## config.mk

```make
export PLATFORM = asap7
export DESIGN_NAME = redun_carry_normalizer
export DESIGN_NICKNAME = d
export VERILOG_FILES = /design/src/rtl/redun_carry_normalizer.sv
export SDC_FILE = /design/constraint.sdc
export NUM_CORES = 1
export LEC_CHECK = 0
export BUFFER_PORTS_ARGS = -buffer_cell BUFx4_ASAP7_75t_R
export CAP_MARGIN = 20
export CORE_MARGIN = 2.5
export CORE_UTILIZATION = 39
export CORNER = BC
export DETAILED_ROUTE_END_ITERATION = 10
export GPL_TIMING_DRIVEN = 0
export PLACE_DENSITY = 0.71
export SYNTH_ARGS = -nofsm -noshare
export SYNTH_HDL_FRONTEND = slang
export SYNTH_SLANG_ARGS = --single-unit
```

## constraint.sdc

```tcl
# times in ps, capacitances in fF
create_clock -name i_clk -period 435 [get_ports i_clk]
set_input_delay 87 -clock i_clk [delete_from_list [all_inputs] [get_ports i_clk]]
set_output_delay 87 -clock i_clk [all_outputs]
set_load 1 [all_outputs]
```

## src/rtl/redun_carry_normalizer.sv

```systemverilog
// Redundant-to-canonical carry normalizer.
// Captures one block of redundant digits (WORD_LEN value bits plus carry
// bits each), then walks it from the least-significant digit upward,
// folding the carry into each digit and streaming canonical WORD_LEN-bit
// words out over a valid/ready handshake.
module redun_carry_normalizer #(
  parameter int NUM_ELEMENTS = 66,
  parameter int DSP_BIT_LEN  = 17,
  parameter int WORD_LEN     = 16
) (
  input  logic                   i_clk,
  input  logic                   i_rst_n,
  input  logic [DSP_BIT_LEN-1:0] i_dat [NUM_ELEMENTS],
  input  logic                   i_val,
  output logic                   o_rdy,
  output logic [WORD_LEN-1:0]    o_dat,
  output logic [1:0]             o_carry,
  output logic                   o_last,
  output logic                   o_val,
  input  logic                   i_rdy
);

  localparam int IDX_W = (NUM_ELEMENTS > 1) ? $clog2(NUM_ELEMENTS) : 1;
  localparam logic [IDX_W-1:0] LAST_IDX = IDX_W'(NUM_ELEMENTS - 1);

  typedef enum logic [1:0] {
    IDLE,
    LOAD,
    RUN
  } state_t;

  state_t                 state;
  logic [DSP_BIT_LEN-1:0] dig_buf [NUM_ELEMENTS];
  logic [IDX_W-1:0]       idx;
  logic [1:0]             carry;

  logic [DSP_BIT_LEN:0]   sum;
  logic [WORD_LEN-1:0]    word;
  logic [1:0]             carry_nxt;
  logic                   is_last;

  // One extra bit of headroom: an all-ones digit plus the largest carry (2)
  // still fits, so the carry out of any digit never exceeds 2.
  function automatic logic [DSP_BIT_LEN:0] digit_add(
    input logic [DSP_BIT_LEN-1:0] d,
    input logic [1:0]             c
  );
    return {1'b0, d} + {{(DSP_BIT_LEN - 1){1'b0}}, c};
  endfunction

  // Fold the running carry into the current digit and split word/carry.
  always_comb begin
    sum       = digit_add(dig_buf[idx], carry);
    word      = sum[WORD_LEN-1:0];
    carry_nxt = sum[WORD_LEN +: 2];
    is_last   = (idx == LAST_IDX);
  end

  // Digit buffer: data only, loaded when a transaction is accepted.
  always_ff @(posedge i_clk) begin
    if (state == IDLE && i_val) begin
      for (int i = 0; i < NUM_ELEMENTS; i++) begin
        dig_buf[i] <= i_dat[i];
      end
    end
  end

  // Control FSM with registered handshake and output word.
  always_ff @(posedge i_clk) begin
    if (!i_rst_n) begin
      state   <= IDLE;
      o_rdy   <= 1'b1;
      o_val   <= 1'b0;
      o_last  <= 1'b0;
      o_carry <= 2'd0;
      o_dat   <= '0;
      idx     <= '0;
      carry   <= 2'd0;
    end else begin
      case (state)
        IDLE: begin
          if (i_val) begin
            idx   <= '0;
            carry <= 2'd0;
            o_rdy <= 1'b0;
            state <= LOAD;
          end
        end
        LOAD: begin
          o_dat   <= word;
          o_val   <= 1'b1;
          o_last  <= is_last;
          o_carry <= is_last ? carry_nxt : 2'd0;
          carry   <= carry_nxt;
          idx     <= idx + 1'b1;
          state   <= RUN;
        end
        RUN: begin
          // Output register holds while the consumer stalls.
          if (i_rdy) begin
            if (o_last) begin
              o_val   <= 1'b0;
              o_last  <= 1'b0;
              o_carry <= 2'd0;
              o_rdy   <= 1'b1;
              state   <= IDLE;
            end else begin
              o_dat   <= word;
              o_last  <= is_last;
              o_carry <= is_last ? carry_nxt : 2'd0;
              carry   <= carry_nxt;
              idx     <= idx + 1'b1;
            end
          end
        end
        default: begin
          state <= IDLE;
          o_rdy <= 1'b1;
          o_val <= 1'b0;
        end
      endcase
    end
  end

endmodule

```

== Word-level counts from Yosys, hierarchy flattened ==
Memory sizes are Yosys's and may differ from the RTL's. A register that Yosys moved wholly into a read port is not among the register bits.
Cells that the tools add are included.

* Register bits: 32
* Bits in latches: 0
* Bits in writable memories: 1122
* Bits in read-only memories: 0
* Input bits: 1126
* Word-level logic and storage cells: 63
* Memories: 1

* Add/subtract/negate cells: 2
* Multiply operators: 0
* Div/mod/pow operators: 0
* $lt $le $gt $ge: 0
* Eq/ne operators: 7
* Shift operators: 0
* Multiplexer cells: 33
* Bitwise operators: 2
* Reductions and logical operators: 10

{| class="wikitable"
|+ Memories
! memory !! depth !! bits a word !! rd ports !! clocked after Yosys merged registers in !! wr ports !! line !! source
|-
| dig_buf || 66 || 17 || 1 || 1 || 66 || 33 || <nowiki>logic [DSP_BIT_LEN-1:0] dig_buf [NUM_ELEMENTS];</nowiki>
|}

{| class="wikitable"
|+ Operators by type and width
! cell !! count
|-
| 7-bit two-way mux || 5
|-
| 16-bit two-way mux || 2
|-
| 16-bit one-hot mux with 2 select lines || 1
|-
| 7-bit one-hot mux with 3 select lines || 1
|-
| 17-bit by 2-bit adder with 18-bit output || 1
|-
| 2-bit two-way mux || 9
|-
| 2-bit one-hot mux with 3 select lines || 2
|-
| 1-bit two-way mux || 9
|-
| 3-bit AND reduction || 3
|-
| 2-bit inequality test (second input constant) || 4
|-
| 4-bit AND reduction || 2
|-
| 7-bit by 1-bit adder with 7-bit output (second input constant) || 1
|-
| 7-bit == test (second input constant) || 1
|-
| 1-bit one-hot mux with 3 select lines || 2
|-
| 2-bit one-hot mux with 2 select lines || 1
|-
| 3-bit nonzero test || 1
|-
| 2-bit by 1-bit == test with 1-bit output (second input constant) || 1
|-
| 2-bit == test (second input constant) || 1
|-
| 2-bit logical NOT || 1
|-
| 1-bit inverter || 2
|-
| 1-bit one-hot mux with 2 select lines || 1
|-
| 2-bit AND reduction || 1
|-
| 2-bit nonzero test || 1
|-
| 1-bit logical AND || 1
|}

== Longest topological paths before layout ==
Gate-level depths: netlist (run 1).

* Depth after elaboration: 6
* Depth in mapped cells: 23
* Gate-level depth less buffers: 17

== Worst setup path after synthesis (run 1) ==
Ideal clock, no wire load.

* Path type: register to register
* Start point: register with a tool-made name
* End point: register o_dat[12]
* Library setup time: 15.2 ps
* Arrival time: 484.8 ps
* Data required time: 419.8 ps
* Path slack: -65.0 ps
* Stages on the path, launching flop included: 23
* Buffers on the path: 8
* Clock period less this slack: 500.0 ps
* Cells stage by stage: DFFHQNx1 > BUFx6f > BUFx3 > BUFx3 > BUFx2 > BUFx2 > BUFx2 > BUFx2 > AO21x1 > AO21x1 > AO221x1 > OA22x2 > AO21x1 > AOI22x1 > FAx1 > AND2x2 > AND4x1 > AO211x2 > AND4x1 > BUFx6f > AND5x2 > XOR2x1 > OA211x2

{| class="wikitable"
|+ RTL lines
! item !! line !! source
|-
| end signal, assigned || 90 || <nowiki>o_dat <= word;</nowiki>
|-
| end signal, assigned || 108 || <nowiki>o_dat <= word;</nowiki>
|-
| end, declared || 16 || <nowiki>output logic [WORD_LEN-1:0] o_dat,</nowiki>
|}

==> parameters.txt, run 1 <==
Parameter                              Value

Critical path
  Register-to-register path setup slack    -79 ps
  Category of the worst setup path capture point    flop
  Highest net fanout along the worst path    10
  Data required, critical path    506 ps
  Capturing point of the worst reg2reg path    o_dat[12]$_SDFFE_PN0P_
  Number of cells traversed by the worst register-to-register path    21
  Worst setup path category    reg2reg
  Sort of element at the start of the critical path    flop
  Crit path arrival time    585 ps

Die
  Placeable core region    ~0.0019 mm2
  Total Die Area    0.002431 mm2
  Die width    49.30 um
  I/O pins    1147
  Die span in y    between 40 and 50 um
  Effective utilization at floorplan    0.3932
  Std cell rows    163

Timing
  Post-route setup slack    -79.35 ps
  Final clock skew    between 10 and 15 ps
  Highest achievable clock rate    1944 MHz
  Total negative slack    -1186 ps
  Number of failing hold endpoints at the final stage    0
  Count of final max-slew check failures    0
  Normalized max-slew margin    0.6014
  Worst Tran Pin Value    approximately 130 ps
  Final Cycle Share    1.182
  Final count of negative-setup-slack endpoints    18
  Min cycle time layout    around 510 ps
  Unrepaired setup endpoints after global routing    yes
  Worst hold margin    about 19 ps

Routing
  DRT M2 WL    12.64 mm
  Initial DRC count    approximately 2.1k
  Detailed-route DRC error count    0
  Post-route antenna net violation count    0
  Routed length on M3    about 17 mm
  TritonRoute pass-1 iters    5
  Via count of the routed design    70.35k
  Total Wirelength    42.62 mm
  Average detailed-routed wire length per instance    5.541 um
  Routed M4 length    roughly 9 mm
  Vias/cell    9.145

Synthesis
  Synthesized instance count    5965
  Flop and latch count out of synthesis    between 1k and 1.5k
  Mean area per synthesized cell    0.1283 um2
  Post-Syn Nets    7092
  List of most frequent post-synthesis cells    AO21x1 (1306), DFFHQNx1 (1161), NOR2x1 (815)
  Area contributors post-synth    DFFHQNx1 (44%), AO21x1 (15%), NOR2x1 (9.3%), AND2x2 (5.6%), OA211x2 (5.5%)
  Ys Warns    63
  Top cell type's share of synthesized area    0.4423
  Number of unique standard cell types used by synthesis    51
  Synth Flop Type    DFFHQNx1
  Count leader, synth    AO21x1
  Library cell occupying the most area in the post-synthesis netlist    DFFHQNx1
  Netlist area before placement    765.4 um2
  Sequential cell area fraction in the yosys report    0.4423
  FFs w/ async S/R, synth    0

Clock tree
  Root Buffer Master    BUFx16f
  Buffer levels on the longest clock path    3
  Cts-stage hold buffer count    0
  Clock Pin Slew Worst Setup and Hold Paths    19 ps
  Number of buffers created by CTS    66
  TritonCTS clock tree    done
  Number of levels the H-tree was split into    3
  TritonCTS Sinks    1161
  Worst-skew pair later-pin latency    between 80 and 90 ps

GRT
  Total grt overflow    0
  Vias in the first global route    57.37k
  Wire length of the first global-routing pass    between 50 and 60 mm
  Pin count of the biggest net entering global routing    26
  Total GRT Usage    0.1998

Placement
  Placed inst area    roughly 900 um2
  Gpl congestion    0.6772
  Count of buffers from port buffering    approximately 1.1k
  DP HPWL    approximately 33 mm

Min path
  Kind of path behind the tightest hold check    in2reg
  Hold path depth    2
  Hold Crit Endpoint    dig_buf[46][3]$_DFFE_PP_
  Hold_sp    i_dat[326]

Cells and area
  Layout overhead on the synthesized area    23.72%
  Number of diodes    0
  Core utilization of the finished layout    0.4865
  Design Area, Final    947.0 um2
  Fraction of layout instances using a drive strength above 1    0.3961
  Filler Cells Inserted    10.05k
  Nets    8362

Power and ir drop
  Worst vdd ir    0.006068 V
  LEAKAGE    0.6201 uW
  PwrDens    13990 mW/mm2

Outcome
  Failing checks    setup timing
  Run status    finished, violations left

Run
  Max capacitance violation total    0
worst max path at each step:
| stage | cells after the start | from | to |
|---|---|---|---|
| after floorplan | 22 | flop | o_dat[9]$_SDFFE_PN0P_ |
| after global placement | 21 | flop | o_dat[9]$_SDFFE_PN0P_ |
| after detailed placement | 21 | flop | o_dat[9]$_SDFFE_PN0P_ |
| after CTS | 23 | flop | o_dat[12]$_SDFFE_PN0P_ |
| after global routing | 21 | flop | o_dat[12]$_SDFFE_PN0P_ |
| final | 21 | flop | o_dat[12]$_SDFFE_PN0P_ |
power by group:
group | switching [uW] | internal (uW) | leakage, uW
registers | 503 | 5020 | 0.181
clock network | 1610 | 2470 | 0.0380
logic | 1800 | 1850 | 0.402
metrics by stage:
stage | power (uW) | setup slack [ps] | std cells
after floorplan | 8000 | -15.04 | 5965
after global placement | 9072 | -156.1 | 7519
after detailed placement | 9094 | -160.8 | 7519
after CTS | 13070 | -63.69 | 7662
after global routing | 13370 | -76.20 | 7692
final | 13250 | -79.35 | 7692
layout make-up:
| type | instances | area [um2] | area share |
|---|---|---|---|
| timing repair buffer | 1216 | 124.4 | 0.1313 |
| sequential | 1161 | 338.5 | 0.3575 |
| clock inverter | 16 | 2.435 | 0.002571 |
| clock buffer | 101 | 35.85 | 0.03786 |
| inverter | 369 | 16.18 | 0.01709 |
| buffer | 461 | 42.66 | 0.04505 |
| multi-input combinational | 3960 | 375.0 | 0.3960 |
| tap | 408 | 11.90 | 0.01256 |
critical path, cell delays in order (launching register included):
cell and delay, ps:
DFFHQNx1 46, BUFx6f 17, BUFx6f 18, BUFx12f 17, BUFx12f 16, BUFx12f 18
BUFx12f 16, OA211x2 26, OR3x1 17, AND3x2 26, OA22x2 21, AO21x2 19
AOI22x1 11, FAx1 32, AND2x2 21, AND4x1 23, AO211x2 19, AND4x1 23
BUFx6f 17, AND5x2 26, XOR2x1 18, OA211x2 21
placed cells by master, fill, tap and decap left out, types with 8 or more instances in the layout:
master and instances:
BUFx6f 32, AO22x1 8, AOI21x1 11, AOI211x1 25
BUFx4f 20, OA211x2 364, AND4x1 10, BUFx2 358
BUFx3 97, NAND2x2 11, OAI21x1 80, BUFx16f 9
AO21x1 1305, OR4x1 21, BUFx24 68, OA21x2 75
BUFx4 1150, AO221x1 39, AND3x1 45, NAND2x1 365
OR2x2 90, OAI22x1 11, BUFx12f 36, AND2x2 493
NOR2x1 813, AO211x2 10, OR3x1 84, INVx1 366
AO32x1 28, DFFHQNx1 1161
sequential cells by signal (all words and copies together), names as in the netlist, named ones only:
| name | flops |
|---|---|
| o_last | 1 |
| carry | 2 |
| idx | 7 |
| o_val | 1 |
| dig_buf | 1122 |
| o_dat | 16 |
| o_rdy | 1 |
| state | 2 |
| o_carry | 2 |
logic make-up (layout without fill, tap and decap cells):
logic type | count (synthesis) | in the layout | share of synthesized area
XOR/XNOR | 12 | 12 | 0.002553
flip-flops | 1161 | 1161 | 0.4423
AO/OA/AOI/OAI | 1993 | 1993 | 0.2606
adder cells (fa/ha/maj) | 1 | 1 | 0.0002667
AND/OR/NAND/NOR | 1954 | 1954 | 0.2256
buffers and inverters | 844 | 2163 | 0.06875
repair_timing:
action,4_1_cts,5_1_grt
pin swaps,27,26
setup buffers,33,32
gates cloned,4,2
setup endpoints to repair,19,19
gates resized for setup,115,45
per-layer routing:
metal,global-route usage,up-vias,share of wire
M1,-,22470,-
M5,0.1071,127,0.091
M3,0.3385,8574,0.39
M4,0.1656,1825,0.21
M6,0.004696,12,0.0042
M7,0.0009747,-,0.00066
M2,0.3847,37340,0.30
Note: power is estimated with default switching activity, not from simulation.
==> inputs of run 2 (changes only) <==
--- a/config.mk
+++ b/config.mk
@@ -7,9 +7,11 @@
 export LEC_CHECK = 0
 export BUFFER_PORTS_ARGS = -buffer_cell BUFx4_ASAP7_75t_R
 export CAP_MARGIN = 20
+export CORE_ASPECT_RATIO = 1.4
 export CORE_MARGIN = 2.5
 export CORE_UTILIZATION = 39
 export CORNER = BC
+export CTS_BUF_LIST = BUFx8_ASAP7_75t_R
 export DETAILED_ROUTE_END_ITERATION = 10
 export GPL_TIMING_DRIVEN = 0
 export PLACE_DENSITY = 0.71
==> parameters.txt, run 2 (synthesized netlist as in run 1, its figures left out) <==
Parameter                              Value

Outcome
  Run status    finished, violations left
  Failing checks    setup timing

Critical path
  Crit path arrival time    588 ps
  Category of the worst setup path capture point    flop
  Combined buffer and inverter count along the critical path    4
  Critical Path Most Common Cell    AND4x1
  Worst path slowest cell    DFFHQNx1
  Data required, critical path    520 ps
  Sort of element at the start of the critical path    flop
  Cell family with the largest share of critical-path delay    simple AND/OR/NAND/NOR gates
  Highest net fanout along the worst path    10
  Critical Path, Cell by Cell    INVx1 -> BUFx3 -> BUFx2 -> OR3x1 -> AND3x1 -> OA21x2 -> OR2x2 -> NAND2x2 -> FAx1 -> AND2x2 -> AND4x1 -> AO211x2 -> AND4x1 -> BUFx6f -> AND5x2 -> XOR2x1 -> OA211x2
  Worst setup path category    reg2reg
  Biggest cell delay along the critical path    59 ps

Timing
  Worst Tran Pin Value    107.9 ps
  Number of failing hold endpoints at the final stage    0
  Worst hold margin    4.032 ps
  Unrepaired setup endpoints after global routing    yes
  Min cycle time layout    503.0 ps
  Count of final max-slew check failures    0
  Final count of negative-setup-slack endpoints    17
  Final clock skew    12.00 ps
  Final Cycle Share    1.156
  Highest achievable clock rate    1988 MHz
  Post-route setup slack    -68.04 ps
  Normalized max-slew margin    0.6628

Cells and area
  Largest registers    dig_buf x1122, o_dat x16, idx x7
  Fraction of layout instances using a drive strength above 1    0.4223
  Highest-count cells in the layout ignoring fill and taps    AO21x1 (1305), DFFHQNx1 (1160), BUFx4 (1147)
  Design Area, Final    around 970 um2
  Nets    approximately 8.7k
  Top register by number of flip-flops    dig_buf
  Number of diodes    0
  Most frequent standard cell in the layout excluding fill and tap cells    AO21x1
  Number of flip-flops under the largest register name    1122
  Layout overhead on the synthesized area    26.19%

Routing
  Post-route antenna net violation count    0
  Total Wirelength    43.11 mm
  Vias/cell    around 9
  Initial DRC count    approximately 1.7k
  TritonRoute pass-1 iters    6
  Detailed-route DRC error count    0
  Via count of the routed design    about 72k
  Average detailed-routed wire length per instance    5.276 um

Die
  Std cell rows    193
  Effective utilization at floorplan    0.3931
  Die span in y    57.42 um
  Placeable core region    0.001947 mm2
  I/O pins    1147
  Total Die Area    0.002437 mm2
  Die width    42.44 um

Clock tree
  TritonCTS clock tree    done
  Buffer levels on the longest clock path    4
  Worst-skew pair later-pin latency    103 ps
  Number of buffers created by CTS    roughly 140
  Number of levels the H-tree was split into    4
  Root Buffer Master    BUFx8
  Clock Pin Slew Worst Setup and Hold Paths    15 ps
  TritonCTS Sinks    roughly 1.2k

Placement
  Worst setup slack after placement    -162.5 ps
  DP HPWL    33.62 mm
  Placed inst area    899.9 um2
  Gpl congestion    about 0.68
  Count of buffers from port buffering    roughly 1.1k

GRT
  Pin count of the biggest net entering global routing    29
  Total GRT Usage    0.2016
  Total grt overflow    0
  Vias in the first global route    59.93k
  Wire length of the first global-routing pass    53.32 mm

Run
  Max capacitance violation total    0

Power and ir drop
  PwrDens    between 10000 and 15000 mW/mm2
  LEAKAGE    0.6243 uW
  Worst vdd ir    0.005481 V
  Final total power    12630 uW

Min path
  Kind of path behind the tightest hold check    in2reg
## run 2: repair_timing
item,CTS,global route
endpoints found under the setup margin,19,17
resized for setup,159,14
hold endpoints to repair,280,5
pin swaps,35,25
setup buffers,54,17
hold buffers,280,5
gates cloned,5,0
## run 2: final timing paths
kind | from | end | slack [ps] | cells past startpoint
worst max register to register | flop | o_dat[12]$_SDFFE_PN0P_ | -68 | 17
worst max-delay path | flop | o_dat[12]$_SDFFE_PN0P_ | -68 | 17
worst min register to register | o_carry[1]$_SDFFE_PN0P_ | o_carry[1]$_SDFFE_PN0P_ | 36 | 1
worst min-delay path | i_dat[614] | dig_buf[29][2]$_DFFE_PP_ | 4 | 2
## run 2: layout make-up
cell class / count / area [um2]
plain buffers: 455 / 42.65
clock buffers: 170 / 29.74
clock inverters: 65 / 3.703
fillers: 10000 / 981.4
inverters: 369 / 16.23
multi-input cells: 3960 / 375.0
flip-flops and latches: 1161 / 338.6
well taps: 483 / 14.08
repair buffers: 1506 / 145.8
repair inverters: 1 / 0.04374
## run 2: routing by layer
| layer | GRT usage | up-vias | wire length, um |
|---|---|---|---|
| M7 | 0.005717 | - | 160 |
| M6 | 0.001633 | 46 | 96 |
| M5 | 0.1406 | 107 | 5110 |
| M4 | 0.1287 | 2165 | 7777 |
| M3 | 0.3608 | 8465 | 17790 |
| M2 | 0.3698 | 38350 | 12170 |
| M1 | - | 23240 | - |
## run 2: report_power, final
part	switching [uW]	total (uW)	internal (uW)
Combinational	1800	3690	1880
Sequential	508	5540	5030
Clock	1600	3410	1810
## run 2: stage by stage
stage	util	TNS (ps)	instances
after CTS	0.4950	-742.3	8151
after floorplan	-	-109.0	5965
final	0.4960	-1008	8170
after global placement	0.4622	-2722	7594
after global routing	0.4960	-947.0	8170
after detailed placement	0.4622	-2669	7594
==> inputs of run 3 (changes only) <==
--- a/config.mk
+++ b/config.mk
@@ -6,7 +6,6 @@
 export NUM_CORES = 1
 export LEC_CHECK = 0
 export BUFFER_PORTS_ARGS = -buffer_cell BUFx4_ASAP7_75t_R
-export CAP_MARGIN = 20
 export CORE_ASPECT_RATIO = 1.4
 export CORE_MARGIN = 2.5
 export CORE_UTILIZATION = 39
@@ -18,3 +17,4 @@
 export SYNTH_ARGS = -nofsm -noshare
 export SYNTH_HDL_FRONTEND = slang
 export SYNTH_SLANG_ARGS = --single-unit
+export TNS_END_PERCENT = 50
==> parameters.txt, run 3 (synthesized netlist as in run 1, its figures left out) <==
Parameter                              Value

Outcome
  Run status    finished, violations left
  Failing checks    setup timing

Die
  Total Die Area    0.002437 mm2
  Effective utilization at floorplan    0.3931
  Die span in y    57.42 um
  Placeable core region    0.001947 mm2
  Die width    42.44 um
  Std cell rows    193
  I/O pins    1147

Timing
  Unrepaired setup endpoints after global routing    yes
  Min cycle time layout    509.4 ps
  Normalized max-slew margin    0.6260
  Highest achievable clock rate    1963 MHz
  Post-route setup slack    -74.40 ps
  Number of failing hold endpoints at the final stage    0
  Total negative slack    -1085 ps
  Final Cycle Share    1.171
  Final clock skew    9.635 ps
  Count of final max-slew check failures    0
  Worst Tran Pin Value    119.7 ps
  Final count of negative-setup-slack endpoints    18

Placement
  Count of buffers from port buffering    1146
  DP HPWL    33.74 mm
  Placed Cells    7594
  Gpl congestion    0.6838
  Placed inst area    899.9 um2

Power and ir drop
  Fraction of power spent switching nets    0.3095
  Final total power    12720 uW
  Internal power of the cells    8783 uW
  Worst vdd ir    0.004641 V
  Power spent charging and discharging nets    3938 uW
  Comb power frac    0.300
  PwrDens    12640 mW/mm2
  LEAKAGE    0.6463 uW
  Sequential share of power    0.435
  Clock share of power    0.265

Cells and area
  Top register by number of flip-flops    dig_buf
  Filler Cells Inserted    9737
  Largest registers    dig_buf x1122, o_dat x16, idx x7
  Design Area, Final    0.001006 mm2
  Layout overhead on the synthesized area    31.49%
  Number of standard cells in the final layout excluding fillers    between 8k and 9k
  Number of flip-flops under the largest register name    1122
  Fraction of layout instances using a drive strength above 1    0.4629
  Most frequent standard cell in the layout excluding fill and tap cells    AO21x1
  Highest-count cells in the layout ignoring fill and taps    AO21x1 (1305), BUFx2 (1231), DFFHQNx1 (1160)
  Number of diodes    0
  Nets    9313

Critical path
  Register-to-register path setup slack    -74 ps
  Capturing point of the worst reg2reg path    o_dat[12]$_SDFFE_PN0P_
  Number of cells traversed by the worst register-to-register path    20
  Sort of element at the start of the critical path    flop
  Endpoint of the worst setup timing path    o_dat[12]$_SDFFE_PN0P_
  Highest net fanout along the worst path    10
  Data required, critical path    520 ps
  Crit path arrival time    594 ps
  Category of the worst setup path capture point    flop
  Worst setup path category    reg2reg

Min path
  Hold_sp    i_dat[1088]
  Kind of path behind the tightest hold check    in2reg

Routing
  Via count of the routed design    75.60k
  TritonRoute pass-1 iters    6
  DRT M2 WL    12.32 mm
  Post-route antenna net violation count    0
  Average detailed-routed wire length per instance    4.994 um
  Total Wirelength    43.69 mm
  Routed M4 length    ~7.8 mm
  Routed length on M3    18.78 mm
  Initial DRC count    around 1.9k
  Detailed-route DRC error count    0
  Vias/cell    8.642

Clock tree
  Number of buffers created by CTS    142
  Number of levels the H-tree was split into    4
  TritonCTS Sinks    1161
  Worst-skew pair later-pin latency    99 ps
  Clock Pin Slew Worst Setup and Hold Paths    12 ps
  Root Buffer Master    BUFx8
  TritonCTS clock tree    done
  Buffer levels on the longest clock path    4

GRT
  Total GRT Usage    0.2041
  Wire length of the first global-routing pass    54.46 mm
  Vias in the first global route    63.29k
  Total grt overflow    0
  Pin count of the biggest net entering global routing    29

Run
  Max capacitance violation total    0
## run 3: through the flow
stage	hold slack, ps	setup slack [ps]	utilization
final	19.50	-74.40	0.5168
after global routing	12.87	-65.12	0.5168
after CTS	0.001346	-53.39	0.5160
after detailed placement	35.73	-162.2	0.4622
after global placement	35.54	-161.7	0.4622
after floorplan	34.41	-15.06	-
## run 3: worst min-delay path by stage
stage          cells after the start  slack [ps]                   endpoint
6_report                           3          19    dig_buf[1][0]$_DFFE_PP_
5_1_grt                            3          13    dig_buf[1][0]$_DFFE_PP_
4_1_cts                            3       0.001  dig_buf[33][10]$_DFFE_PP_
3_5_place_dp                       1          36    o_carry[0]$_SDFFE_PN0P_
3_3_place_gp                       1          36    o_carry[1]$_SDFFE_PN0P_
2_1_floorplan                      1          34    o_carry[0]$_SDFFE_PN0P_
## run 3: worst max-delay path: stages, from the launching register on
cell and delay, ps:
DFFHQNx2 53, INVx3 19, BUFx3 32, BUFx4f 29, OA211x2 23, OR3x1 14, AND3x2 25, OR3x1 18
AND3x1 20, OA21x2 20, OR2x2 20, NAND2x2 8, FAx1 25, AND2x2 21, AND4x1 23, AO211x2 19
AND4x1 24, BUFx6f 17, AND5x2 26, XOR2x1 18, OA211x2 20
## run 3: area by class of cell
| cell class | count | area, um2 | share of cell area |
|---|---|---|---|
| Buffer | 457 | 41.64 | 0.04137 |
| Clock buffer | 169 | 29.57 | 0.02938 |
| Clock inverter | 54 | 3.062 | 0.003042 |
| Inverter | 369 | 16.20 | 0.01609 |
| Multi-Input combinational cell | 3960 | 374.7 | 0.3723 |
| Sequential cell | 1161 | 338.6 | 0.3364 |
| Tap cell | 483 | 14.08 | 0.01399 |
| Timing Repair Buffer | 2095 | 188.6 | 0.1874 |
## run 3: routing by layer
layer | part of all wire | GRT usage
M4 | 0.18 | 0.1209
M5 | 0.11 | 0.1246
M6 | 0.0019 | 0.001055
M2 | 0.28 | 0.3803
M7 | 0.0028 | 0.004791
M3 | 0.43 | 0.3815
## run 3: power groups by stage
stage               Clock (uW)  Sequential [uW]  Combinational [uW]
CTS                       3300             5520                3700
global placement             0             5620                3430
floorplan                    0             5530                2470
detailed placement           0             5630                3460
global route              3430             5550                3860
finish                    3370             5530                3820
## run 3: repair_timing
action                                 4_1_cts  5_1_grt
setup buffers                               54       13
pin swaps                                   28       24
setup endpoints to repair                   19       18
gates resized for setup                    133       12
gates cloned                                 1        1
endpoints found under the hold margin      801        0
hold buffers                               880        0
